This run uses the ASAP7 PDK with modified .lib files. The gates' delay, capacitance and power values were changed, so the results differ from those of the original ASAP7. The other PDK files (.lef, .gds, wire RC) are unchanged.

<file path="src/rtl/mem_port_arbiter_if.sv">
// Bus bundle for the unified memory port arbiter.
// Groups the fetch (I-side), load/store (D-side) and memory-side signals.
//   master : the arbiter's view (drives readies, responses and mem requests)
//   slave  : the environment's view (requesters plus memory)
// Clock and reset are not part of the bundle.
interface mem_port_arbiter_if #(
  parameter int ADDR_W = 32,
  parameter int DATA_W = 32
) ();
  // fetch side
  logic              if_req_valid;
  logic [ADDR_W-1:0] if_req_addr;
  logic              if_req_ready;
  logic              if_flush;
  logic              if_rsp_valid;
  logic [DATA_W-1:0] if_rsp_data;
  // load/store side
  logic              dm_req_valid;
  logic              dm_req_we;
  logic [ADDR_W-1:0] dm_req_addr;
  logic [DATA_W-1:0] dm_req_wdata;
  logic [3:0]        dm_req_be;
  logic              dm_req_ready;
  logic              dm_rsp_valid;
  logic [DATA_W-1:0] dm_rsp_data;
  // memory side
  logic              mem_ready;
  logic              mem_req_valid;
  logic              mem_req_we;
  logic [ADDR_W-1:0] mem_req_addr;
  logic [DATA_W-1:0] mem_req_wdata;
  logic [3:0]        mem_req_be;
  logic [DATA_W-1:0] mem_rdata;

  modport master (
    input  if_req_valid, if_req_addr, if_flush,
    output if_req_ready, if_rsp_valid, if_rsp_data,
    input  dm_req_valid, dm_req_we, dm_req_addr, dm_req_wdata, dm_req_be,
    output dm_req_ready, dm_rsp_valid, dm_rsp_data,
    input  mem_ready, mem_rdata,
    output mem_req_valid, mem_req_we, mem_req_addr, mem_req_wdata, mem_req_be
  );

  modport slave (
    output if_req_valid, if_req_addr, if_flush,
    input  if_req_ready, if_rsp_valid, if_rsp_data,
    output dm_req_valid, dm_req_we, dm_req_addr, dm_req_wdata, dm_req_be,
    input  dm_req_ready, dm_rsp_valid, dm_rsp_data,
    output mem_ready, mem_rdata,
    input  mem_req_valid, mem_req_we, mem_req_addr, mem_req_wdata, mem_req_be
  );
endinterface

</file>
<file path="src/rtl/mem_port_arbiter.sv">
// Unified memory port arbiter.
// Shares one fixed-latency memory port between instruction fetch and the
// load/store path. At most one request is granted per cycle; D-side wins
// unless fetch has been denied STARVE_LIMIT consecutive cycles. A tag
// pipeline of READ_LATENCY stages remembers who owns each in-flight read so
// the returning mem_rdata is steered to the right requester. A fetch flush
// drops every in-flight fetch response.
// Ports:
//   clk   : rising-edge clock
//   reset : asynchronous active-high reset
//   bus   : mem_port_arbiter_if.master (fetch, load/store and memory signals)
module mem_port_arbiter #(
  parameter int ADDR_W       = 32,
  parameter int DATA_W       = 32,
  parameter int READ_LATENCY = 1,
  parameter int STARVE_LIMIT = 3
) (
  input logic               clk,
  input logic               reset,
  mem_port_arbiter_if.master bus
);

  localparam int         LAST       = READ_LATENCY - 1;
  localparam logic [3:0] STARVE_MAX = 4'(STARVE_LIMIT);

  logic [3:0]        starve_cnt;
  logic              starve;
  logic              grant_d;
  logic              grant_i;
  logic [ADDR_W-1:0] addr_sel;
  logic [DATA_W-1:0] wdata_sel;
  logic [3:0]        be_sel;
  logic              we_sel;

  // Tag pipeline: index 0 is the newest grant, LAST is the one whose data
  // is on mem_rdata this cycle. owner: 0 = fetch, 1 = load/store.
  logic [READ_LATENCY-1:0] tag_v;
  logic [READ_LATENCY-1:0] tag_owner;
  logic [READ_LATENCY-1:0] tag_we;

  // Arbitration: D-side priority unless fetch is starving.
  // Grants are suppressed while reset is asserted.
  always_comb begin
    starve  = (starve_cnt == STARVE_MAX);
    grant_d = ~reset & bus.mem_ready & bus.dm_req_valid
              & ~(starve & bus.if_req_valid);
    grant_i = ~reset & bus.mem_ready & bus.if_req_valid & ~grant_d;
  end

  // Request mux; fetches are full-word reads.
  always_comb begin
    addr_sel  = bus.if_req_addr;
    wdata_sel = '0;
    be_sel    = 4'hF;
    we_sel    = 1'b0;
    if (grant_d) begin
      addr_sel  = bus.dm_req_addr;
      wdata_sel = bus.dm_req_wdata;
      be_sel    = bus.dm_req_be;
      we_sel    = bus.dm_req_we;
    end
  end

  assign bus.dm_req_ready  = grant_d;
  assign bus.if_req_ready  = grant_i;
  assign bus.mem_req_valid = grant_d | grant_i;
  assign bus.mem_req_we    = we_sel;
  assign bus.mem_req_addr  = addr_sel;
  assign bus.mem_req_wdata = wdata_sel;
  assign bus.mem_req_be    = be_sel;

  // Starvation counter counts every denied fetch cycle, including cycles
  // where memory is busy, so fetch wins as soon as memory frees up.
  always_ff @(posedge clk or posedge reset) begin
    if (reset) begin
      starve_cnt <= '0;
    end else if (grant_i || !bus.if_req_valid) begin
      starve_cnt <= '0;
    end else if (starve_cnt != STARVE_MAX) begin
      starve_cnt <= starve_cnt + 4'd1;
    end
  end

  // Tag valid bits: a flush kills fetch entries as they shift; the grant
  // entering stage 0 on the flush edge is post-redirect and survives.
  always_ff @(posedge clk or posedge reset) begin
    if (reset) begin
      tag_v <= '0;
    end else begin
      tag_v[0] <= grant_d | grant_i;
      for (int i = 1; i < READ_LATENCY; i++) begin
        tag_v[i] <= tag_v[i-1] & ~(bus.if_flush & ~tag_owner[i-1]);
      end
    end
  end

  // Tag payload; only meaningful where the matching valid bit is set.
  always_ff @(posedge clk) begin
    tag_owner[0] <= grant_d;
    tag_we[0]    <= we_sel;
    for (int i = 1; i < READ_LATENCY; i++) begin
      tag_owner[i] <= tag_owner[i-1];
      tag_we[i]    <= tag_we[i-1];
    end
  end

  // Response steering from the oldest stage.
  assign bus.if_rsp_valid = tag_v[LAST] & ~tag_owner[LAST] & ~bus.if_flush;
  assign bus.dm_rsp_valid = tag_v[LAST] & tag_owner[LAST];
  assign bus.if_rsp_data  = bus.mem_rdata;
  assign bus.dm_rsp_data  = tag_we[LAST] ? '0 : bus.mem_rdata;

endmodule

</file>
<file path="src/flat_wrapper.sv">
// flat-port wrapper written by rule: the top's interface ports become plain ports
module mem_port_arbiter_flat 
#(
  parameter int ADDR_W       = 32,
  parameter int DATA_W       = 32,
  parameter int READ_LATENCY = 1,
  parameter int STARVE_LIMIT = 3
)
  (clk, reset, bus_if_req_valid, bus_if_req_addr, bus_if_flush, bus_if_req_ready, bus_if_rsp_valid, bus_if_rsp_data, bus_dm_req_valid, bus_dm_req_we, bus_dm_req_addr, bus_dm_req_wdata, bus_dm_req_be, bus_dm_req_ready, bus_dm_rsp_valid, bus_dm_rsp_data, bus_mem_ready, bus_mem_rdata, bus_mem_req_valid, bus_mem_req_we, bus_mem_req_addr, bus_mem_req_wdata, bus_mem_req_be);
  mem_port_arbiter_if #(.ADDR_W(ADDR_W), .DATA_W(DATA_W)) bus_i ();
  input logic clk;
  input logic reset;
  input wire logic [$bits(bus_i.if_req_valid)-1:0] bus_if_req_valid;
  input wire logic [$bits(bus_i.if_req_addr)-1:0] bus_if_req_addr;
  input wire logic [$bits(bus_i.if_flush)-1:0] bus_if_flush;
  output wire logic [$bits(bus_i.if_req_ready)-1:0] bus_if_req_ready;
  output wire logic [$bits(bus_i.if_rsp_valid)-1:0] bus_if_rsp_valid;
  output wire logic [$bits(bus_i.if_rsp_data)-1:0] bus_if_rsp_data;
  input wire logic [$bits(bus_i.dm_req_valid)-1:0] bus_dm_req_valid;
  input wire logic [$bits(bus_i.dm_req_we)-1:0] bus_dm_req_we;
  input wire logic [$bits(bus_i.dm_req_addr)-1:0] bus_dm_req_addr;
  input wire logic [$bits(bus_i.dm_req_wdata)-1:0] bus_dm_req_wdata;
  input wire logic [$bits(bus_i.dm_req_be)-1:0] bus_dm_req_be;
  output wire logic [$bits(bus_i.dm_req_ready)-1:0] bus_dm_req_ready;
  output wire logic [$bits(bus_i.dm_rsp_valid)-1:0] bus_dm_rsp_valid;
  output wire logic [$bits(bus_i.dm_rsp_data)-1:0] bus_dm_rsp_data;
  input wire logic [$bits(bus_i.mem_ready)-1:0] bus_mem_ready;
  input wire logic [$bits(bus_i.mem_rdata)-1:0] bus_mem_rdata;
  output wire logic [$bits(bus_i.mem_req_valid)-1:0] bus_mem_req_valid;
  output wire logic [$bits(bus_i.mem_req_we)-1:0] bus_mem_req_we;
  output wire logic [$bits(bus_i.mem_req_addr)-1:0] bus_mem_req_addr;
  output wire logic [$bits(bus_i.mem_req_wdata)-1:0] bus_mem_req_wdata;
  output wire logic [$bits(bus_i.mem_req_be)-1:0] bus_mem_req_be;
  assign bus_i.if_req_valid = bus_if_req_valid;
  assign bus_i.if_req_addr = bus_if_req_addr;
  assign bus_i.if_flush = bus_if_flush;
  assign bus_if_req_ready = bus_i.if_req_ready;
  assign bus_if_rsp_valid = bus_i.if_rsp_valid;
  assign bus_if_rsp_data = bus_i.if_rsp_data;
  assign bus_i.dm_req_valid = bus_dm_req_valid;
  assign bus_i.dm_req_we = bus_dm_req_we;
  assign bus_i.dm_req_addr = bus_dm_req_addr;
  assign bus_i.dm_req_wdata = bus_dm_req_wdata;
  assign bus_i.dm_req_be = bus_dm_req_be;
  assign bus_dm_req_ready = bus_i.dm_req_ready;
  assign bus_dm_rsp_valid = bus_i.dm_rsp_valid;
  assign bus_dm_rsp_data = bus_i.dm_rsp_data;
  assign bus_i.mem_ready = bus_mem_ready;
  assign bus_i.mem_rdata = bus_mem_rdata;
  assign bus_mem_req_valid = bus_i.mem_req_valid;
  assign bus_mem_req_we = bus_i.mem_req_we;
  assign bus_mem_req_addr = bus_i.mem_req_addr;
  assign bus_mem_req_wdata = bus_i.mem_req_wdata;
  assign bus_mem_req_be = bus_i.mem_req_be;
  mem_port_arbiter #(.ADDR_W(ADDR_W), .DATA_W(DATA_W), .READ_LATENCY(READ_LATENCY), .STARVE_LIMIT(STARVE_LIMIT)) u_core (.clk(clk), .reset(reset), .bus(bus_i));
endmodule
</file>
<file path="config.mk">
export PLATFORM = asap7
export DESIGN_NAME = mem_port_arbiter_flat
export DESIGN_NICKNAME = d
export VERILOG_FILES = /design/src/rtl/mem_port_arbiter_if.sv /design/src/rtl/mem_port_arbiter.sv /design/src/flat_wrapper.sv
export SDC_FILE = /design/constraint.sdc
export NUM_CORES = 1
export LEC_CHECK = 0
export ABC_CLOCK_PERIOD_IN_PS = 197
export BC_NLDM_LIB_FILES = /design/modified/asap7sc7p5t_AO_RVT_FF_nldm_211120.lib /design/modified/asap7sc7p5t_INVBUF_RVT_FF_nldm_220122.lib /design/modified/asap7sc7p5t_OA_RVT_FF_nldm_211120.lib /design/modified/asap7sc7p5t_SIMPLE_RVT_FF_nldm_211120.lib /design/modified/asap7sc7p5t_SEQ_RVT_FF_nldm_220123.lib
export BUFFER_PORTS_ARGS = -buffer_cell BUFx2_ASAP7_75t_R
export CORE_ASPECT_RATIO = 1.25
export CORE_UTILIZATION = 39
export CORNER = BC
export DETAILED_ROUTE_END_ITERATION = 10
export GPL_TIMING_DRIVEN = 0
export HOLD_SLACK_MARGIN = 3.0
export MAX_ROUTING_LAYER = M5
export PLACE_DENSITY = 0.89
export SLEW_MARGIN = 10
export SYNTH_ARGS = -nofsm -noshare
export SYNTH_HDL_FRONTEND = slang
export SYNTH_SLANG_ARGS = --single-unit
</file>
<file path="constraint.sdc">
# times in ps, capacitances in fF
create_clock -name clk -period 197 [get_ports clk]
set_input_delay 39.4 -clock clk [delete_from_list [all_inputs] [get_ports clk]]
set_output_delay 39.4 -clock clk [all_outputs]
set_load 0.5 [all_outputs]
</file>
<file path="asap7_excerpts/config.mk">
# Some lines of asap7/config.mk
# A value set with ?= is a default, which the design's own settings replace.
export DONT_USE_CELLS          = *x1p*_ASAP7* *xp*_ASAP7*
export DONT_USE_CELLS          += SDF* ICG*
export MIN_ROUTING_LAYER       ?= M2
export MIN_CLK_ROUTING_LAYER   ?= M4
export MAX_ROUTING_LAYER       ?= M7
</file>
<file path="asap7_excerpts/tech.lef">
# Some lines of asap7/lef/asap7_tech_1x_201209.lef
LAYER M1
  TYPE ROUTING ;
  DIRECTION VERTICAL ;
  PITCH 0.036 ;
  WIDTH 0.018 ;
END M1
LAYER M2
  TYPE ROUTING ;
  DIRECTION HORIZONTAL ;
  WIDTH 0.018 ;
  PITCH 0.045 0.036 ;
END M2
LAYER M3
  TYPE ROUTING ;
  DIRECTION VERTICAL ;
  PITCH 0.036 ;
  WIDTH 0.018 ;
END M3
LAYER M4
  TYPE ROUTING ;
  DIRECTION HORIZONTAL ;
  PITCH 0.048 ;
  WIDTH 0.024 ;
END M4
LAYER M5
  TYPE ROUTING ;
  DIRECTION VERTICAL ;
  PITCH 0.048 ;
  WIDTH 0.024 ;
END M5
LAYER M6
  TYPE ROUTING ;
  DIRECTION HORIZONTAL ;
  PITCH 0.064 ;
  WIDTH 0.032 ;
END M6
LAYER M7
  TYPE ROUTING ;
  DIRECTION VERTICAL ;
  PITCH 0.064 ;
  WIDTH 0.032 ;
  TYPE ROUTING ;
  DIRECTION VERTICAL ;
END M7
# Some lines of asap7/lef/asap7sc7p5t_28_R_1x_220121a.lef
SITE asap7sc7p5t
  CLASS CORE ;
  SIZE 0.054 BY 0.270 ;
END asap7sc7p5t
</file>
<file path="asap7_excerpts/setRC.tcl">
# Some lines of asap7/setRC.tcl
# kohm/um and fF/um, for estimates until the routed wires are extracted.
set_layer_rc -layer M2 -resistance 4.62311E-02 -capacitance 1.84542E-01
set_layer_rc -layer M3 -resistance 3.63251E-02 -capacitance 1.53955E-01
set_layer_rc -layer M4 -resistance 2.03083E-02 -capacitance 1.89434E-01
set_layer_rc -layer M5 -resistance 1.93005E-02 -capacitance 1.71593E-01
set_layer_rc -layer M6 -resistance 1.18619E-02 -capacitance 1.76146E-01
set_layer_rc -layer M7 -resistance 1.25311E-02 -capacitance 1.47030E-01
set_wire_rc -signal -resistance 3.23151E-02 -capacitance 1.73323E-01
set_wire_rc -clock -resistance 5.13971E-02 -capacitance 1.44549E-01
</file>
<file path="asap7_excerpts/modified/cells.lib">
/* modified .lib: these are not the original PDK's values */
/* Excerpt of the modified library that the flow read. Cells: for some kinds of gate, the type with
   the most total area after synthesis of run 1. It also covers part of the worst setup path after
   synthesis of run 1. Delay tables are given for some arcs of that path, cut to the rows and
   columns near its slews and loads. Further tables are examples, with their first few index points
   only. All files have the units and conditions of the first. Everything else is left out. */
/* /design/modified/asap7sc7p5t_AO_RVT_FF_nldm_211120.lib (modified) */
library (asap7sc7p5t_AO_RVT_FF_nldm_211120) {
  delay_model : table_lookup;
  capacitive_load_unit (1,ff);
  leakage_power_unit : "1pW";
  time_unit : "1ps";
  voltage_unit : "1V";
  input_threshold_pct_fall : 50;
  input_threshold_pct_rise : 50;
  nom_voltage : 0.77;
  output_threshold_pct_fall : 50;
  output_threshold_pct_rise : 50;
  slew_lower_threshold_pct_fall : 10;
  slew_lower_threshold_pct_rise : 10;
  slew_upper_threshold_pct_fall : 90;
  slew_upper_threshold_pct_rise : 90;
  lu_table_template (delay_template_7x7_x1) {
    variable_1 : input_net_transition;
    variable_2 : total_output_net_capacitance;
  }
  cell (AO221x1_ASAP7_75t_R) {
    area : 0.1458;
    leakage_power () {
      value : 100.148;
    }
    pin (Y) {
      direction : output;
      function : "(A1 * A2) + (B1 * B2) + (C)";
      timing () {
        related_pin : "A1";
        timing_sense : positive_unate;
        timing_type : combinational;
        cell_rise (delay_template_7x7_x1) {
          index_1 ("5, 10");
          index_2 ("0.72, 1.44, 2.88");
          values ( \
            "19.2985, 21.7751, 26.0311", \
            "20.5961, 23.076, 27.3446" \
          );
        }
      }
    }
    pin (A1) {
      direction : input;
      capacitance : 0.61879;
      rise_capacitance : 0.609918;
      fall_capacitance : 0.61879;
    }
    pin (A2) {
      direction : input;
      capacitance : 0.57845;
      rise_capacitance : 0.575094;
      fall_capacitance : 0.57845;
    }
    pin (B1) {
      direction : input;
      capacitance : 0.673113;
      rise_capacitance : 0.673097;
      fall_capacitance : 0.673113;
    }
    pin (B2) {
      direction : input;
      capacitance : 0.634351;
      rise_capacitance : 0.634351;
      fall_capacitance : 0.628363;
    }
    pin (C) {
      direction : input;
      capacitance : 0.630606;
      rise_capacitance : 0.621492;
      fall_capacitance : 0.630606;
    }
  }
}
/* /design/modified/asap7sc7p5t_INVBUF_RVT_FF_nldm_220122.lib (modified) */
library (asap7sc7p5t_INVBUF_RVT_FF_nldm_211120) {
  lu_table_template (delay_template_7x7_x1) {
    variable_1 : input_net_transition;
    variable_2 : total_output_net_capacitance;
  }
  power_lut_template (power_template_7x7_x1) {
    variable_1 : input_transition_time;
    variable_2 : total_output_net_capacitance;
  }
  cell (BUFx2_ASAP7_75t_R) {
    area : 0.0729;
    leakage_power () {
      value : 199.181;
    }
    pin (Y) {
      direction : output;
      function : "A";
      internal_power () {
        related_pin : "A";
        rise_power (power_template_7x7_x1) {
          index_1 ("5, 10");
          index_2 ("1.44, 2.88, 5.76");
          values ( \
            "0.383022, 0.400501, 0.419053", \
            "0.371557, 0.386777, 0.404438" \
          );
        }
      }
    }
    pin (A) {
      direction : input;
      capacitance : 0.54819;
      rise_capacitance : 0.54819;
      fall_capacitance : 0.547871;
    }
  }
  cell (BUFx3_ASAP7_75t_R) {
    area : 0.08748;
    pin (Y) {
      direction : output;
      function : "A";
      timing () {
        related_pin : "A";
        timing_sense : positive_unate;
        timing_type : combinational;
        cell_rise (delay_template_7x7_x1) {
          index_1 ("20, 40");
          index_2 ("5.76, 11.52, 23.04");
          values ( \
            "15.9076, 20.0136, 28.0378", \
            "18.7672, 22.9452, 30.9338" \
          );
        }
      }
    }
    pin (A) {
      direction : input;
      capacitance : 0.658837;
      rise_capacitance : 0.658698;
      fall_capacitance : 0.658837;
    }
  }
  cell (BUFx6f_ASAP7_75t_R) {
    area : 0.1458;
    pin (Y) {
      direction : output;
      function : "A";
      timing () {
        related_pin : "A";
        timing_sense : positive_unate;
        timing_type : combinational;
        cell_rise (delay_template_7x7_x1) {
          index_1 ("5, 10, 20, 40");
          index_2 ("5.76, 11.52");
          values ( \
            "10.0451, 12.3363", \
            "11.2673, 13.5387", \
            "13.2601, 15.5413", \
            "16.0065, 18.3449" \
          );
        }
      }
    }
    pin (A) {
      direction : input;
      capacitance : 1.2665;
      rise_capacitance : 1.2665;
      fall_capacitance : 1.26314;
    }
  }
  cell (INVx4_ASAP7_75t_R) {
    area : 0.08748;
    leakage_power () {
      value : 266.149;
    }
    pin (Y) {
      direction : output;
      function : "!A";
      timing () {
        related_pin : "A";
        timing_sense : negative_unate;
        timing_type : combinational;
        cell_rise (delay_template_7x7_x1) {
          index_1 ("5, 10");
          index_2 ("2.88, 5.76, 11.52");
          values ( \
            "6.70565, 9.35526, 14.615", \
            "8.6036, 11.6937, 16.9864" \
          );
        }
      }
    }
    pin (A) {
      direction : input;
      capacitance : 2.80076;
      rise_capacitance : 2.80076;
      fall_capacitance : 2.79678;
    }
  }
}
/* /design/modified/asap7sc7p5t_OA_RVT_FF_nldm_211120.lib (modified) */
library (asap7sc7p5t_OA_RVT_FF_nldm_211120) {
  lu_table_template (delay_template_7x7_x1) {
    variable_1 : input_net_transition;
    variable_2 : total_output_net_capacitance;
  }
  power_lut_template (power_template_7x7_x1) {
    variable_1 : input_transition_time;
    variable_2 : total_output_net_capacitance;
  }
  cell (OA31x2_ASAP7_75t_R) {
    area : 0.2187;
    leakage_power () {
      value : 286.51;
    }
    pin (Y) {
      direction : output;
      function : "(A1 * B1) + (A2 * B1) + (A3 * B1)";
      timing () {
        related_pin : "A1";
        timing_sense : positive_unate;
        timing_type : combinational;
        cell_rise (delay_template_7x7_x1) {
          index_1 ("5, 10");
          index_2 ("1.44, 2.88, 5.76");
          values ( \
            "19.9985, 22.6498, 27.0864", \
            "21.2567, 23.9175, 28.3466" \
          );
        }
      }
      internal_power () {
        related_pin : "B1";
        when : "(!A1 * !A2 * A3)";
        rise_power (power_template_7x7_x1) {
          index_1 ("5, 10");
          index_2 ("1.44, 2.88");
          values ( \
            "0.232931, 0.240261", \
            "0.229103, 0.236309" \
          );
        }
      }
    }
    pin (A1) {
      direction : input;
      capacitance : 1.03547;
      rise_capacitance : 1.01625;
      fall_capacitance : 1.03547;
    }
    pin (A2) {
      direction : input;
      capacitance : 1.04004;
      rise_capacitance : 1.02317;
      fall_capacitance : 1.04004;
    }
    pin (A3) {
      direction : input;
      capacitance : 1.22821;
      rise_capacitance : 1.22821;
      fall_capacitance : 1.22653;
    }
    pin (B1) {
      direction : input;
      capacitance : 0.589534;
      rise_capacitance : 0.589534;
      fall_capacitance : 0.581558;
    }
  }
}
/* /design/modified/asap7sc7p5t_SIMPLE_RVT_FF_nldm_211120.lib (modified) */
library (asap7sc7p5t_SIMPLE_RVT_FF_nldm_250407) {
  lu_table_template (delay_template_7x7) {
    variable_1 : input_net_transition;
    variable_2 : total_output_net_capacitance;
  }
  power_lut_template (power_template_7x7) {
    variable_1 : input_transition_time;
    variable_2 : total_output_net_capacitance;
  }
  cell (AND2x4_ASAP7_75t_R) {
    area : 0.1458;
    pin (Y) {
      direction : output;
      function : "(A * B)";
      timing () {
        related_pin : "B";
        timing_sense : positive_unate;
        timing_type : combinational;
        cell_fall (delay_template_7x7) {
          index_1 ("20, 40");
          index_2 ("5.76, 11.52");
          values ( \
            "23.0545, 27.3728", \
            "28.4584, 32.9049" \
          );
        }
      }
    }
    pin (A) {
      direction : input;
      capacitance : 1.12829;
      rise_capacitance : 1.12829;
      fall_capacitance : 1.10568;
    }
    pin (B) {
      direction : input;
      capacitance : 1.0873;
      rise_capacitance : 1.08537;
      fall_capacitance : 1.0873;
    }
  }
  cell (AND3x1_ASAP7_75t_R) {
    area : 0.08748;
    cell_leakage_power : 131.544;
    leakage_power () {
      value : 131.544;
    }
    pin (Y) {
      direction : output;
      function : "(A * B * C)";
      timing () {
        related_pin : "B";
        timing_sense : positive_unate;
        timing_type : combinational;
        cell_rise (delay_template_7x7) {
          index_1 ("5, 10");
          index_2 ("0.72, 1.44");
          values ( \
            "18.9529, 21.896", \
            "20.022, 22.9566" \
          );
        }
      }
      internal_power () {
        related_pin : "C";
        rise_power (power_template_7x7) {
          index_1 ("5, 10");
          index_2 ("0.72, 1.44");
          values ( \
            "0.604749, 0.621172", \
            "0.586916, 0.603162" \
          );
        }
      }
    }
    pin (A) {
      direction : input;
      capacitance : 0.653322;
      rise_capacitance : 0.652422;
      fall_capacitance : 0.653322;
    }
    pin (B) {
      direction : input;
      capacitance : 0.612447;
      rise_capacitance : 0.612447;
      fall_capacitance : 0.601276;
    }
    pin (C) {
      direction : input;
      capacitance : 0.645417;
      rise_capacitance : 0.645417;
      fall_capacitance : 0.633478;
    }
  }
  cell (NAND3x2_ASAP7_75t_R) {
    area : 0.2916;
    cell_leakage_power : 261.99;
    leakage_power () {
      value : 261.99;
    }
    pin (Y) {
      direction : output;
      function : "(!A) + (!B) + (!C)";
      timing () {
        related_pin : "C";
        timing_sense : negative_unate;
        timing_type : combinational;
        cell_rise (delay_template_7x7) {
          index_1 ("10, 20, 40");
          index_2 ("1.44, 2.88, 5.76");
          values ( \
            "16.6849, 19.4893, 24.8647", \
            "21.157, 23.9925, 29.4005", \
            "28.3704, 31.9649, 38.2784" \
          );
        }
      }
    }
    pin (A) {
      direction : input;
      capacitance : 3.78734;
      rise_capacitance : 3.77406;
      fall_capacitance : 3.78734;
    }
    pin (B) {
      direction : input;
      capacitance : 3.69543;
      rise_capacitance : 3.69543;
      fall_capacitance : 3.57783;
    }
    pin (C) {
      direction : input;
      capacitance : 3.42866;
      rise_capacitance : 3.42866;
      fall_capacitance : 3.30124;
    }
  }
  cell (NOR2x2_ASAP7_75t_R) {
    area : 0.1458;
    cell_leakage_power : 187.167;
    leakage_power () {
      value : 187.167;
    }
    pin (Y) {
      direction : output;
      function : "(!A * !B)";
      timing () {
        related_pin : "A";
        timing_sense : negative_unate;
        timing_type : combinational;
        cell_rise (delay_template_7x7) {
          index_1 ("5, 10, 20");
          index_2 ("1.44, 2.88, 5.76");
          values ( \
            "5.73695, 7.35664, 10.5192", \
            "6.74646, 8.42251, 11.6043", \
            "8.05003, 10.0549, 13.5861" \
          );
        }
      }
    }
    pin (A) {
      direction : input;
      capacitance : 1.89748;
      rise_capacitance : 1.8349;
      fall_capacitance : 1.89748;
    }
    pin (B) {
      direction : input;
      capacitance : 2.00392;
      rise_capacitance : 2.00392;
      fall_capacitance : 2.00012;
    }
  }
  cell (OR3x1_ASAP7_75t_R) {
    area : 0.08748;
    cell_leakage_power : 97.561;
    leakage_power () {
      value : 97.561;
    }
    pin (Y) {
      direction : output;
      function : "(A) + (B) + (C)";
      timing () {
        related_pin : "A";
        timing_sense : positive_unate;
        timing_type : combinational;
        cell_rise (delay_template_7x7) {
          index_1 ("5, 10");
          index_2 ("0.72, 1.44");
          values ( \
            "14.1795, 17.1339", \
            "16.1769, 19.1351" \
          );
        }
      }
    }
    pin (A) {
      direction : input;
      capacitance : 0.588326;
      rise_capacitance : 0.588326;
      fall_capacitance : 0.58722;
    }
    pin (B) {
      direction : input;
      capacitance : 0.551868;
      rise_capacitance : 0.541314;
      fall_capacitance : 0.551868;
    }
    pin (C) {
      direction : input;
      capacitance : 0.581641;
      rise_capacitance : 0.569847;
      fall_capacitance : 0.581641;
    }
  }
  cell (TIEHIx1_ASAP7_75t_R) {
    area : 0.04374;
    cell_leakage_power : 1.59132;
    leakage_power () {
      value : 1.59132;
    }
    pin (H) {
      direction : output;
      function : "1";
    }
  }
  cell (XNOR2x2_ASAP7_75t_R) {
    area : 0.16038;
    cell_leakage_power : 222.286;
    leakage_power () {
      value : 222.286;
    }
    pin (Y) {
      direction : output;
      function : "(A * B) + (!A * !B)";
      timing () {
        related_pin : "A";
        timing_sense : non_unate;
        timing_type : combinational;
        cell_rise (delay_template_7x7) {
          index_1 ("5, 10");
          index_2 ("1.44, 2.88, 5.76");
          values ( \
            "16.5882, 18.4022, 21.6588", \
            "17.5126, 19.3308, 22.5842" \
          );
        }
      }
    }
    pin (A) {
      direction : input;
      capacitance : 1.36362;
      rise_capacitance : 1.35555;
      fall_capacitance : 1.36362;
    }
    pin (B) {
      direction : input;
      capacitance : 1.27807;
      rise_capacitance : 1.27807;
      fall_capacitance : 1.15695;
    }
  }
}
/* /design/modified/asap7sc7p5t_SEQ_RVT_FF_nldm_220123.lib (modified) */
library (asap7sc7p5t_SEQ_RVT_FF_nldm_220123) {
  lu_table_template (delay_template_7x7) {
    variable_1 : input_net_transition;
    variable_2 : total_output_net_capacitance;
  }
  cell (DFFASRHQNx1_ASAP7_75t_R) {
    area : 0.37908;
    leakage_power () {
      value : 306.98;
    }
    pin (QN) {
      direction : output;
      function : "IQN";
      timing () {
        related_pin : "CLK";
        timing_sense : non_unate;
        timing_type : rising_edge;
        cell_fall (delay_template_7x7) {
          index_1 ("5, 10");
          index_2 ("2.88, 5.76");
          values ( \
            "44.8863, 54.1343", \
            "46.3627, 55.6079" \
          );
        }
      }
    }
    pin (CLK) {
      direction : input;
      capacitance : 0.548436;
      rise_capacitance : 0.548436;
      fall_capacitance : 0.548224;
    }
    pin (D) {
      direction : input;
      capacitance : 0.679538;
      rise_capacitance : 0.679538;
      fall_capacitance : 0.676357;
    }
    pin (RESETN) {
      direction : input;
      capacitance : 0.875171;
      rise_capacitance : 0.875171;
      fall_capacitance : 0.87233;
    }
    pin (SETN) {
      direction : input;
      capacitance : 1.26926;
      rise_capacitance : 1.2667;
      fall_capacitance : 1.26926;
    }
    ff (IQN,IQNN) {
      clear : "!SETN";
      clocked_on : "CLK";
      next_state : "!D";
      preset : "!RESETN";
    }
  }
}
</file>
Results with the modified .lib:
-- Word-level counts from Yosys, hierarchy flattened
Cells that the tools add are included.
- $add $sub $neg: 1
- $mul: 0
- divide/modulo/power cells: 0
- order comparisons: 0
- equality and inequality tests: 2
- shift operators: 0
- multiplexer cells: 7
- bitwise operators: 15
- reduce and logical (&&, ||, !) cells: 3
- operators by type and width (operator ; number):
    32-bit two-way mux ; 3
    4-bit two-way mux ; 3
    1-bit AND ; 9
    1-bit inverter ; 5
    4-bit by 1-bit adder with 4-bit output, second input constant ; 1
    4-bit by 2-bit equality test with 1-bit output, second input constant ; 1
    4-bit by 2-bit inequality test with 1-bit output, second input constant ; 1
    2-bit nonzero test ; 1
    1-bit zero test ; 1
    1-bit logical OR ; 1
    1-bit two-way mux ; 1
    1-bit OR ; 1
- flip-flop bits (word level): 7
- bits in latches: 0
- memory bits (writable): 0
- bits in read-only memories: 0
- bits of input ports: 139
- output and inout bits: 138
- word-level logic and storage cells: 32
- memories: 0

-- Depth between registers and ports, before layout
Gate-level depths: netlist of run 1.
- depth in word-level cells: 8
- gate-level depth with buffers: 5
- mapped depth without buffers: 3

-- Worst setup path after synthesis of run 1
No wires, ideal clock.
- path type: reg-to-output
- start: register u_core.starve_cnt[2]
- end: output port bus_mem_req_wdata[10]
- arrival: 140.8 ps
- required time: 157.6 ps
- path slack: 16.8 ps
- cell stages (with the launch flop): 6
- buffers on the path: 2
- cells stage by stage: DFFASRHQNx1 -> AND2x4 -> NAND3x2 -> BUFx3 -> BUFx6f -> AND3x1
- word-level cells in the longest chain between the ends: 5
- ends and longest elaborated chain (what ; line ; source):
    from (decl) ; mem_port_arbiter.sv:26 ; logic [3:0] starve_cnt;
    from (signal assigned) ; mem_port_arbiter.sv:80 ; starve_cnt <= starve_cnt + 4'd1;
    4-bit by 2-bit equality test with 1-bit output ; mem_port_arbiter.sv:44 ; starve = (starve_cnt == STARVE_MAX);
    1-bit AND ; mem_port_arbiter.sv:46 ; & ~(starve & bus.if_req_valid);
    1-bit inverter ; mem_port_arbiter.sv:46 ;
    1-bit AND ; mem_port_arbiter.sv:46 ;
    32-bit two-way mux ; mem_port_arbiter.sv:56 ; if (grant_d) begin
    to (decl) ; flat_wrapper.sv:32 ; output wire logic [$bits(bus_i.mem_req_wdata)-1:0] bus_mem_req_wdata;
Every way passes these cells.

-- Final worst setup path of run 1
- start: register u_core.starve_cnt[2]
- end: output port bus_mem_req_wdata[16]
Same word-level chain as after synthesis.

-- Cells and area after synthesis of run 1, for the excerpt's cell types
- instances and area (library cell ; number ; area (um^2)):
    OA31x2 ; 32 ; 6.998
    AND3x1 ; 68 ; 5.949
    BUFx2 ; 69 ; 5.030
    AO221x1 ; 32 ; 4.666
    DFFASRHQNx1 ; 5 ; 1.895
    BUFx6f ; 5 ; 0.729
    OR3x1 ; 7 ; 0.612
    NAND3x2 ; 1 ; 0.292
    INVx4 ; 2 ; 0.175
    XNOR2x2 ; 1 ; 0.160
    AND2x4 ; 1 ; 0.146
    NOR2x2 ; 1 ; 0.146
    BUFx3 ; 1 ; 0.087
    TIEHIx1 ; 1 ; 0.044
    other types (16) ; 84 ; 8.456
    total ; 310 ; 35.386

-- Slew, load and delay along the worst setup path after synthesis of run 1
No wires, ideal clock.
- path type: reg-to-output
- launch clock arrival: 0.0 ps
- arcs (library cell ; arc ; edges ; slew at the input (ps) ; output load (fF) ; cell delay (ps)):
    DFFASRHQNx1 ; CLK->QN ; rise->fall ; 0.0 ; 3.03 ; 43.9
    AND2x4 ; B->Y ; fall->fall ; 26.5 ; 8.30 ; 26.7
    NAND3x2 ; C->Y ; fall->rise ; 15.8 ; 2.30 ; 21.0
    BUFx3 ; A->Y ; rise->rise ; 24.4 ; 8.07 ; 18.2
    BUFx6f ; A->Y ; rise->rise ; 15.2 ; 6.12 ; 12.4
    AND3x1 ; B->Y ; rise->rise ; 7.5 ; 0.50 ; 18.6
- arrival: 140.8 ps
- required time: 157.6 ps
- path slack: 16.8 ps

Results with the modified .lib:
==> qor.csv, run 1 <==
metric,value,unit
start_util,39.64,%
ys_seq_elements,7,
grt.total_usage,16.49,%
final_common_cell,BUFx2,
yosysWarnings,1,
placed_cells,665,
grt_setup_unrepaired,true,
p_seq_share,9.9,%
gp_congestion,0.6070,
firstDrtPassIters,4,
htreeDepth,1,
crit_family,simple AND/OR/NAND/NOR gates,
finalCriticalPeriod,207.0,ps
use_m4,4.594,%
finish.utilization,68.22,%
synth.avg_cell_area,0.1141,um^2
area_growth,72.10,%
core_area,89.27,um^2
skew,1.159,ps
power_density,9484,mW/mm^2
crit_chain,"AND2x4, NAND3x2, BUFx6f, BUFx12f, AND3x1, BUFx3",
fin_ws,-10.03,ps
clk_pin_slew_worst_paths,10,ps
violations,setup timing,
worst-endpoint-required,158,ps
final_cells,685,
drv_slew,0,
worstPathMaxFanout,10,
antenna_left,0,
grt_use_m2,24.22,%
p_comb_share,78.2,%
maxSlewHeadroom,88.42,%
drc,0,
synth_seq_area_share,7.005,%
placementRows,39,
critPathKind,reg -> out,
die_h,12.65,um
cp_data_arrival_time,168,ps
cp_num_buf_inv,3,
maxCapViolCount,0,
top_usage_layer,M3,
use_m3,27.04,%
crit_path_top_delay_cell,DFFASRHQNx1,
p_sw_share,27.66,%
wire_per_inst,2.190,um
via_per_inst,6.618,
diodes,0,
peakVddDrop,2453,uV
fmax,4.830,GHz
drt-initial-drc-count,118,
cts-buffers-inserted,3,
final_cell_mix,"BUFx2, AND3x1, BUFx3, AND4x1, AND2x2",
synth_cell_types,30,
leakage,82.11,nW
post_synth_inst_count,310,
place_worst_setup_slack,-8.861,ps
cts.sinks,7,
overflow,0,
power.total,577.6,uW
hold_violations,0,
cts_buffer_depth,2,
nets,747,
power.switching,159.8,uW
hold_path.class,in -> async,
grt_pass1_vias,4340,
tightest_slew,37.05,ps
setup_viol,69,
drive_gt1_share,73.97,%
run_status,"complete, but fails checks",
dpl.hpwl,1272,um
clock_power_share,11.9,%
wirelength,1500,um
finalSetupTns,-485.1,ps
die_area,133.1,um^2
startpoint_type,flip-flop,
period_share,105.1,%
cts_tree,done,
grt_pass1_wl,2191,um
num_vias,4533,
die_w,10.52,um
grt_max_degree,15,
cts_root_buf,BUFx2,
end_kind,primary output,
clk_latency,22,ps
syn_area,35.39,um^2
port_buffers,273,
max_stage_delay,42,ps
p_int,417.7,uW
io_pins,277,
cts_hold_buf,0,
==> state kept, by name, summed over array words and instances, names as in the netlist <==
name,cells
u_core.starve_cnt,4
u_core.tag_owner,1
u_core.tag_v,1
u_core.tag_we,1
==> final cells by class <==
type | count | area (um^2)
multi-input combinational | 220 | 26.90
timing repair buffer | 289 | 21.91
fill | 496 | 28.37
tie | 5 | 0.2187
inverter | 6 | 0.4082
clock buffer | 4 | 0.2916
sequential | 7 | 2.479
tap | 78 | 2.274
buffer | 76 | 6.415
==> logic make-up (layout without fill, tap and decap cells) <==
group                     Yosys count  count (layout)  share of synthesized area, %
buffers and inverters              82             375                         18.01
AOI/OAI and AO/OA                  70              70                         35.06
and+or+nand+nor                   148             148                         38.90
other                               1               5                        0.1236
DFF                                 7               7                         7.005
xor gates and xnor gates            2               2                        0.9065
==> worst reg2reg max path: stages (launching register included) <==
cell and delay [ps]:
DFFASRHQNx1 42, AND2x4 25, NAND3x2 18, BUFx3 15, BUFx6f 10, BUFx3 9, AND4x1 25
==> per-stage QoR <==
step | cell area, um^2 | hold WS [ps]
after global placement | 57.74 | 52.76
final | 60.90 | 39.73
after CTS | 59.63 | 29.57
after detailed placement | 57.74 | 52.81
after floorplan | 35.56 | 42.24
after global routing | 60.90 | 41.35
==> synthesized netlist by cell type <==
master	instances	area, um^2
AND2x2	34	2.974
AND2x4	1	0.1458
AND3x1	68	5.949
AND3x2	1	0.1021
AND4x1	33	3.368
AO21x1	1	0.08748
AO221x1	32	4.666
AO32x1	1	0.1166
AOI221x1	1	0.2041
BUFx2	69	5.030
BUFx3	1	0.08748
BUFx4f	1	0.1166
BUFx6f	5	0.7290
DFFASRHQNx1	5	1.895
DFFHQNx1	2	0.5832
INVx1	3	0.1312
INVx4	2	0.1750
INVx5	1	0.1021
NAND2x1	1	0.08748
NAND3x2	1	0.2916
NOR2x1	1	0.08748
NOR2x2	1	0.1458
OA211x2	1	0.1166
OA21x2	1	0.1021
OA31x2	32	6.998
OAI21x1	1	0.1166
OR3x1	7	0.6124
TIEHIx1	1	0.04374
XNOR2x2	1	0.1604
XOR2x2	1	0.1604
==> power by group through the flow <==
stage                     Clock [mW]  Combinational, mW  Sequential [mW]
final                         0.0689              0.451           0.0572
after global routing          0.0700              0.464           0.0573
after global placement             0              0.416           0.0589
after detailed placement           0              0.420           0.0590
after floorplan                    0              0.206           0.0586
after CTS                     0.0683              0.439           0.0571
==> layer usage <==
layer | routed length (um) | part of all wire, %
M7 | 0 | 0
M6 | 0 | 0
M5 | 111 | 7.4
M4 | 196 | 13
M3 | 719 | 48
M2 | 472 | 31
==> worst paths after layout <==
check	end	slack (ps)	startpoint	cells past startpoint
worst min-delay path	u_core.starve_cnt[2]	40	reset	3
worst min register to register	u_core.starve_cnt[1]	65	u_core.starve_cnt[1]	3
min in group clk	u_core.tag_we	44	bus_dm_req_we	3
worst max register to register	u_core.starve_cnt[2]	39	u_core.starve_cnt[2]	6
max in group asynchronous	u_core.tag_v	142	reset	3
worst max-delay path	bus_mem_req_wdata[16]	-10	u_core.starve_cnt[2]	6
==> what timing repair did <==
| item | 4_1_cts | 5_1_grt |
|---|---|---|
| endpoints found under the setup margin | 71 | 71 |
| setup buffers | 9 | 6 |
| resized for setup | 28 | 23 |
| gates cloned | 0 | 1 |
| pin swaps | 17 | 9 |
Power figures use the tool's default switching activity.
==> run 2, diff against run 1 <==
--- a/config.mk
+++ b/config.mk
@@ -5,17 +5,18 @@
 export SDC_FILE = /design/constraint.sdc
 export NUM_CORES = 1
 export LEC_CHECK = 0
-export ABC_CLOCK_PERIOD_IN_PS = 197
+export ABC_CLOCK_PERIOD_IN_PS = 250
 export BC_NLDM_LIB_FILES = /design/modified/asap7sc7p5t_AO_RVT_FF_nldm_211120.lib /design/modified/asap7sc7p5t_INVBUF_RVT_FF_nldm_220122.lib /design/modified/asap7sc7p5t_OA_RVT_FF_nldm_211120.lib /design/modified/asap7sc7p5t_SIMPLE_RVT_FF_nldm_211120.lib /design/modified/asap7sc7p5t_SEQ_RVT_FF_nldm_220123.lib
 export BUFFER_PORTS_ARGS = -buffer_cell BUFx2_ASAP7_75t_R
+export CAP_MARGIN = 15
 export CORE_ASPECT_RATIO = 1.25
-export CORE_UTILIZATION = 39
+export CORE_UTILIZATION = 42
 export CORNER = BC
 export DETAILED_ROUTE_END_ITERATION = 10
 export GPL_TIMING_DRIVEN = 0
 export HOLD_SLACK_MARGIN = 3.0
 export MAX_ROUTING_LAYER = M5
-export PLACE_DENSITY = 0.89
+export PLACE_DENSITY = 0.95
 export SLEW_MARGIN = 10
 export SYNTH_ARGS = -nofsm -noshare
 export SYNTH_HDL_FRONTEND = slang
==> constraint.sdc (replaced) <==
# times in ps, capacitances in fF
create_clock -name clk -period 250 [get_ports clk]
set_input_delay 50 -clock clk [delete_from_list [all_inputs] [get_ports clk]]
set_output_delay 50 -clock clk [all_outputs]
set_load 0.5 [all_outputs]
Results with the modified .lib:
==> run 2 against run 1 <==
  * The flow now finishes without violations
  * Die area is 5.9% lower
  * Routed wire length is 8.5% lower
  * Sequential cell count stayed put
  * Power is 26% lower
  * Core utilization is 2.9 points higher
  * Non-clock buffer count is 16 lower
  * Critical endpoint is now bus_mem_req_wdata[5]
  * Largest cell class is now multi-input combinational cells
  * Highest routed layer unchanged
==> qor.csv, run 2 (same netlist as run 1, synthesis figures left out) <==
metric,value,unit,change
holdWs,40.21,ps,was 39.73 ps
drv_slew,0,,unchanged
worst-endpoint-required,200,ps,was 158 ps
die_w,10.21,um,was 10.52 um
maxSlewHeadroom,88.04,%,was 88.42%
core_area,81.46,um^2,was 89.27 um^2
drive_gt1_share,72.76,%,was 73.97%
finalCriticalPeriod,241.6,ps,
critPathKind,reg -> out,,unchanged
overflow,0,,unchanged
fin_ws,8.399,ps,was -10.03 ps
start_util,43.44,%,was 39.64%
antenna_left,0,,unchanged
worstPathMaxFanout,10,,unchanged
cp_data_arrival_time,192,ps,was 168 ps
dpl.hpwl,1203,um,was 1272 um
clk_pin_slew_worst_paths,9,ps,was 10 ps
grt_pass1_wl,2049,um,was 2191 um
largest_reg_flops,4,,unchanged
cts_root_buf,BUFx2,,unchanged
area_growth,63.66,%,was 72.10%
diodes,0,,unchanged
cts_buffer_depth,2,,unchanged
maxCapViolCount,0,,unchanged
grt_max_degree,15,,unchanged
setup_viol,0,,was 69
die_h,12.26,um,was 12.65 um
finish.utilization,71.09,%,was 68.22%
clk_latency,21,ps,was 22 ps
period_share,96.64,%,
cts-buffers-inserted,3,,unchanged
hold_violations,0,,unchanged
crit_path_top_delay_cell,DFFASRHQNx1,,unchanged
wire_per_inst,2.063,um,was 2.190 um
crit_chain,"AND2x4, NAND3x2, BUFx3, BUFx6f, AND3x1, BUFx2",,"was AND2x4, NAND3x2, BUFx6f, BUFx12f, AND3x1, BUFx3"
leakage,71.32,nW,was 82.11 nW
grt_setup_unrepaired,false,,was true
peakVddDrop,1824,uV,was 2453 uV
htreeDepth,1,,unchanged
run_status,"finished, final reports clean",,"was complete, but fails checks"
n_fill_cell,396,,was 496
num_vias,4445,,was 4533
cp_num_buf_inv,3,,unchanged
drt-initial-drc-count,86,,was 118
startpoint_type,flip-flop,,unchanged
power_density,7401,mW/mm^2,was 9484 mW/mm^2
hold_path.class,in -> reg,,was in -> async
skew,0.9812,ps,was 1.159 ps
placementRows,37,,was 39
port_buffers,273,,unchanged
via_per_inst,6.684,,was 6.618
io_pins,277,,unchanged
max_stage_delay,48,ps,was 42 ps
finalSetupTns,0,ps,was -485.1 ps
final_cell_mix,"BUFx2, AND3x1, AND2x2, AND4x1",,"was BUFx2, AND3x1, BUFx3, AND4x1, AND2x2"
grt_pass1_vias,4364,,was 4340
cts.sinks,7,,unchanged
tightest_slew,38.28,ps,was 37.05 ps
firstDrtPassIters,4,,unchanged
cts_resized,0,,was 28
fmax,4.139,GHz,
die_area,125.2,um^2,was 133.1 um^2
grt.total_usage,16.25,%,was 16.49%
place_worst_setup_slack,34.74,ps,was -8.861 ps
cts_tree,done,,unchanged
cts_setup_buffers,0,,was 9
nets,731,,was 747
crit_family,simple AND/OR/NAND/NOR gates,,unchanged
gp_congestion,0.6107,,was 0.6070
wirelength,1372,um,was 1500 um
top_register,u_core.starve_cnt,,unchanged
power.total,428.6,uW,was 577.6 uW
final_common_cell,BUFx2,,unchanged
drc,0,,unchanged
cts_hold_buf,0,,unchanged
end_kind,primary output,,unchanged
-- run 2: cell count changes in the layout (fill, tap and decap cells not counted), sizes merged --
cell / previous run / this run
BUF: 369 / 353
-- run 2: routing by layer --
metal | wire, um | vias to the layer above | GRT usage (%)
M3 | 636 | 410 | 25.65
M1 | - | 1716 | -
M6 | 0 | 0 | -
M4 | 227 | 124 | 6.005
M7 | 0 | - | -
M2 | 397 | 2195 | 23.28
M5 | 111 | 0 | 5.937
-- run 2: worst register-to-register path, stage delays in order, from the launching register on --
cell         delay (ps)
DFFASRHQNx1          48
AND2x4               28
NAND3x2              28
BUFx3                19
BUFx6f               16
AND2x2               18
-- run 2: final timing paths --
kind / cells past startpoint / from / slack [ps] / to
max reg2reg: 5 / u_core.starve_cnt[2] / 84 / u_core.tag_owner
max in group asynchronous: 3 / reset / 184 / u_core.starve_cnt[1]
max: 6 / u_core.starve_cnt[2] / 8 / bus_mem_req_wdata[5]
min in group asynchronous: 3 / reset / 51 / u_core.starve_cnt[3]
min: 2 / bus_dm_req_we / 40 / u_core.tag_we
min reg2reg: 1 / u_core.starve_cnt[0] / 57 / u_core.starve_cnt[0]
-- run 2: power breakdown --
part	switching (mW)	total (mW)	internal (mW)
combinational	0.100	0.330	0.229
clock	0.0169	0.0530	0.0361
sequential	0.00293	0.0458	0.0429
-- run 2: layout make-up --
type	count	area (um^2)	share of cell area [%]
Tap cell	74	2.158	3.726
Inverter	6	0.4082	0.7049
Sequential cell	7	2.479	4.280
Buffer	76	5.963	10.30
Multi-Input combinational cell	220	26.49	45.75
Timing Repair Buffer	273	19.90	34.37
Clock buffer	4	0.2916	0.5035
Tie cell	5	0.2187	0.3776
-- run 2: through the flow --
| stage | instance area (um^2) | instances |
|---|---|---|
| after floorplan | 35.56 | 314 |
| after global placement | 57.62 | 661 |
| after detailed placement | 57.62 | 661 |
| after CTS | 57.91 | 665 |
| after global routing | 57.91 | 665 |
| final | 57.91 | 665 |
==> run 3, diff against run 2 <==
--- a/config.mk
+++ b/config.mk
@@ -16,7 +16,7 @@
 export GPL_TIMING_DRIVEN = 0
 export HOLD_SLACK_MARGIN = 3.0
 export MAX_ROUTING_LAYER = M5
-export PLACE_DENSITY = 0.95
+export PLACE_DENSITY = 0.86
 export SLEW_MARGIN = 10
 export SYNTH_ARGS = -nofsm -noshare
 export SYNTH_HDL_FRONTEND = slang
Results with the modified .lib:
==> run 3 against run 2 <==
  * Critical path depth is the same
  * Register-to-register slack gained 2 ps
  * Combinational power is essentially flat
  * Clock power grew 13%
  * Highest routed layer unchanged
  * Largest cell class unchanged
  * Design area is essentially flat
  * Sequential cell count is the same
==> qor.csv, run 3 (same netlist as run 1, synthesis figures left out) <==
metric,value,unit,change
cts.sinks,7,,unchanged
place_worst_setup_slack,36.67,ps,was 34.74 ps
die_w,10.21,um,unchanged
grt_max_degree,15,,unchanged
r2r_slack,86,ps,was 84 ps
startpoint_type,flip-flop,,unchanged
crit_path_top_delay_cell,DFFASRHQNx1,,unchanged
setup_viol,0,,unchanged
wirelength,1378,um,was 1372 um
final_cell_mix,"BUFx2, AND3x1, AND2x2, AND4x1",,unchanged
worstPathMaxFanout,10,,unchanged
end_kind,primary output,,unchanged
power_density,7517,mW/mm^2,was 7401 mW/mm^2
grt.total_usage,16.53,%,was 16.25%
overflow,0,,unchanged
port_buffers,273,,unchanged
cts_tree,done,,unchanged
cts_root_buf,BUFx2,,unchanged
crit_family,simple AND/OR/NAND/NOR gates,,unchanged
placementRows,37,,unchanged
final_common_cell,BUFx2,,unchanged
wire_per_inst,2.072,um,was 2.063 um
cts_resized,0,,unchanged
die_h,12.26,um,unchanged
via_per_inst,6.636,,was 6.684
hold_path.class,in -> reg,,unchanged
htreeDepth,1,,unchanged
leakage,71.40,nW,was 71.32 nW
run_status,"finished, final reports clean",,unchanged
grt_pass1_wl,2059,um,was 2049 um
cp_num_buf_inv,3,,unchanged
drt-m2-wl,404,um,was 397 um
drv_slew,0,,unchanged
start_util,43.44,%,unchanged
largest_reg_flops,4,,unchanged
critPathKind,reg -> out,,unchanged
grt_pass1_vias,4437,,was 4364
hold_violations,0,,unchanged
io_pins,277,,unchanged
fin_ws,9.836,ps,was 8.399 ps
cts_hold_buf,0,,unchanged
m3_length,611,um,was 636 um
drt-initial-drc-count,130,,was 86
final_cells,665,,unchanged
fmax,4.164,GHz,was 4.139 GHz
finalSetupTns,0,ps,unchanged
dpl.hpwl,1210,um,was 1203 um
maxSlewHeadroom,88.21,%,was 88.04%
max_stage_delay,48,ps,about the same
antenna_left,0,,unchanged
peakVddDrop,2070,uV,was 1824 uV
clk_latency,21,ps,about the same
gp_congestion,0.6473,,was 0.6107
crit_chain,"AND2x4, NAND3x2, BUFx3, BUFx6f, AND3x1, BUFx2",,unchanged
wl_m4,251,um,was 227 um
cts_setup_buffers,0,,unchanged
cp_data_arrival_time,190,ps,was 192 ps
drive_gt1_share,72.76,%,unchanged
clk_pin_slew_worst_paths,9,ps,about the same
worst-endpoint-required,200,ps,about the same
maxCapViolCount,0,,unchanged
diodes,0,,unchanged
die_area,125.2,um^2,unchanged
period_share,96.07,%,was 96.64%
finalCriticalPeriod,240.2,ps,was 241.6 ps
placed_cells,661,,unchanged
num_vias,4413,,was 4445
core_area,81.46,um^2,unchanged
area_growth,63.74,%,was 63.66%
nets,731,,unchanged
cts_buffer_depth,2,,unchanged
skew,0.9764,ps,was 0.9812 ps
top_register,u_core.starve_cnt,,unchanged
drc,0,,unchanged
cts-buffers-inserted,3,,unchanged
grt_setup_unrepaired,false,,unchanged
tightest_slew,37.74,ps,was 38.28 ps
finish.utilization,71.13,%,was 71.09%
firstDrtPassIters,4,,unchanged
## run 3: cell types whose count changed in the layout (fill, tap and decap cells not counted)
cell,previous run,this run
BUFx4,0,1
BUFx2,346,345
## run 3: worst paths after layout
check | startpoint | endpoint | cells after the start
worst max-delay path | u_core.starve_cnt[2] | bus_mem_req_wdata[27] | 6
worst min-delay path | bus_dm_req_we | u_core.tag_we | 2
worst max register to register | u_core.starve_cnt[2] | u_core.tag_owner | 5
worst min register to register | u_core.starve_cnt[0] | u_core.starve_cnt[0] | 1
max in group asynchronous | reset | u_core.starve_cnt[1] | 3
min in group asynchronous | reset | u_core.starve_cnt[2] | 3
## run 3: worst reg2reg max path, delay by kind of cell (launching register included)
kind / cells / stage delay, ps
buf+inv: 2 / 35
flops: 1 / 48
simple gates: 3 / 73
## run 3: per-layer routing
metal | part of all wire [%] | track usage, %
M2 | 29 | 23.25
M3 | 44 | 25.21
M4 | 18 | 7.950
M5 | 8.1 | 5.871
M6 | 0 | -
M7 | 0 | -
## run 3: stage by stage
step	hold WS [ps]	area [um^2]	total power [mW]
CTS	40.62	57.94	0.4361
global placement	55.53	57.62	0.3736
finish	40.38	57.94	0.4356
floorplan	52.81	35.56	0.2088
global route	40.37	57.94	0.4481
detailed placement	55.81	57.62	0.3764
## run 3: where the power goes
group | leakage (nW) | internal (mW) | switching, mW
Combinational | 69.5 | 0.229 | 0.101
Clock | 0.473 | 0.0433 | 0.0165
Sequential | 1.38 | 0.0429 | 0.00281
## run 3: final cells by class
type                       count  area, um^2
sequential                     7       2.479
clock buffer                   4      0.3208
tap                           74       2.158
tie                            5      0.2187
multi-input combinational    220       26.49
buffer                        76       5.963
inverter                       6      0.4082
fill                         478       23.52
timing repair buffer         273       19.90
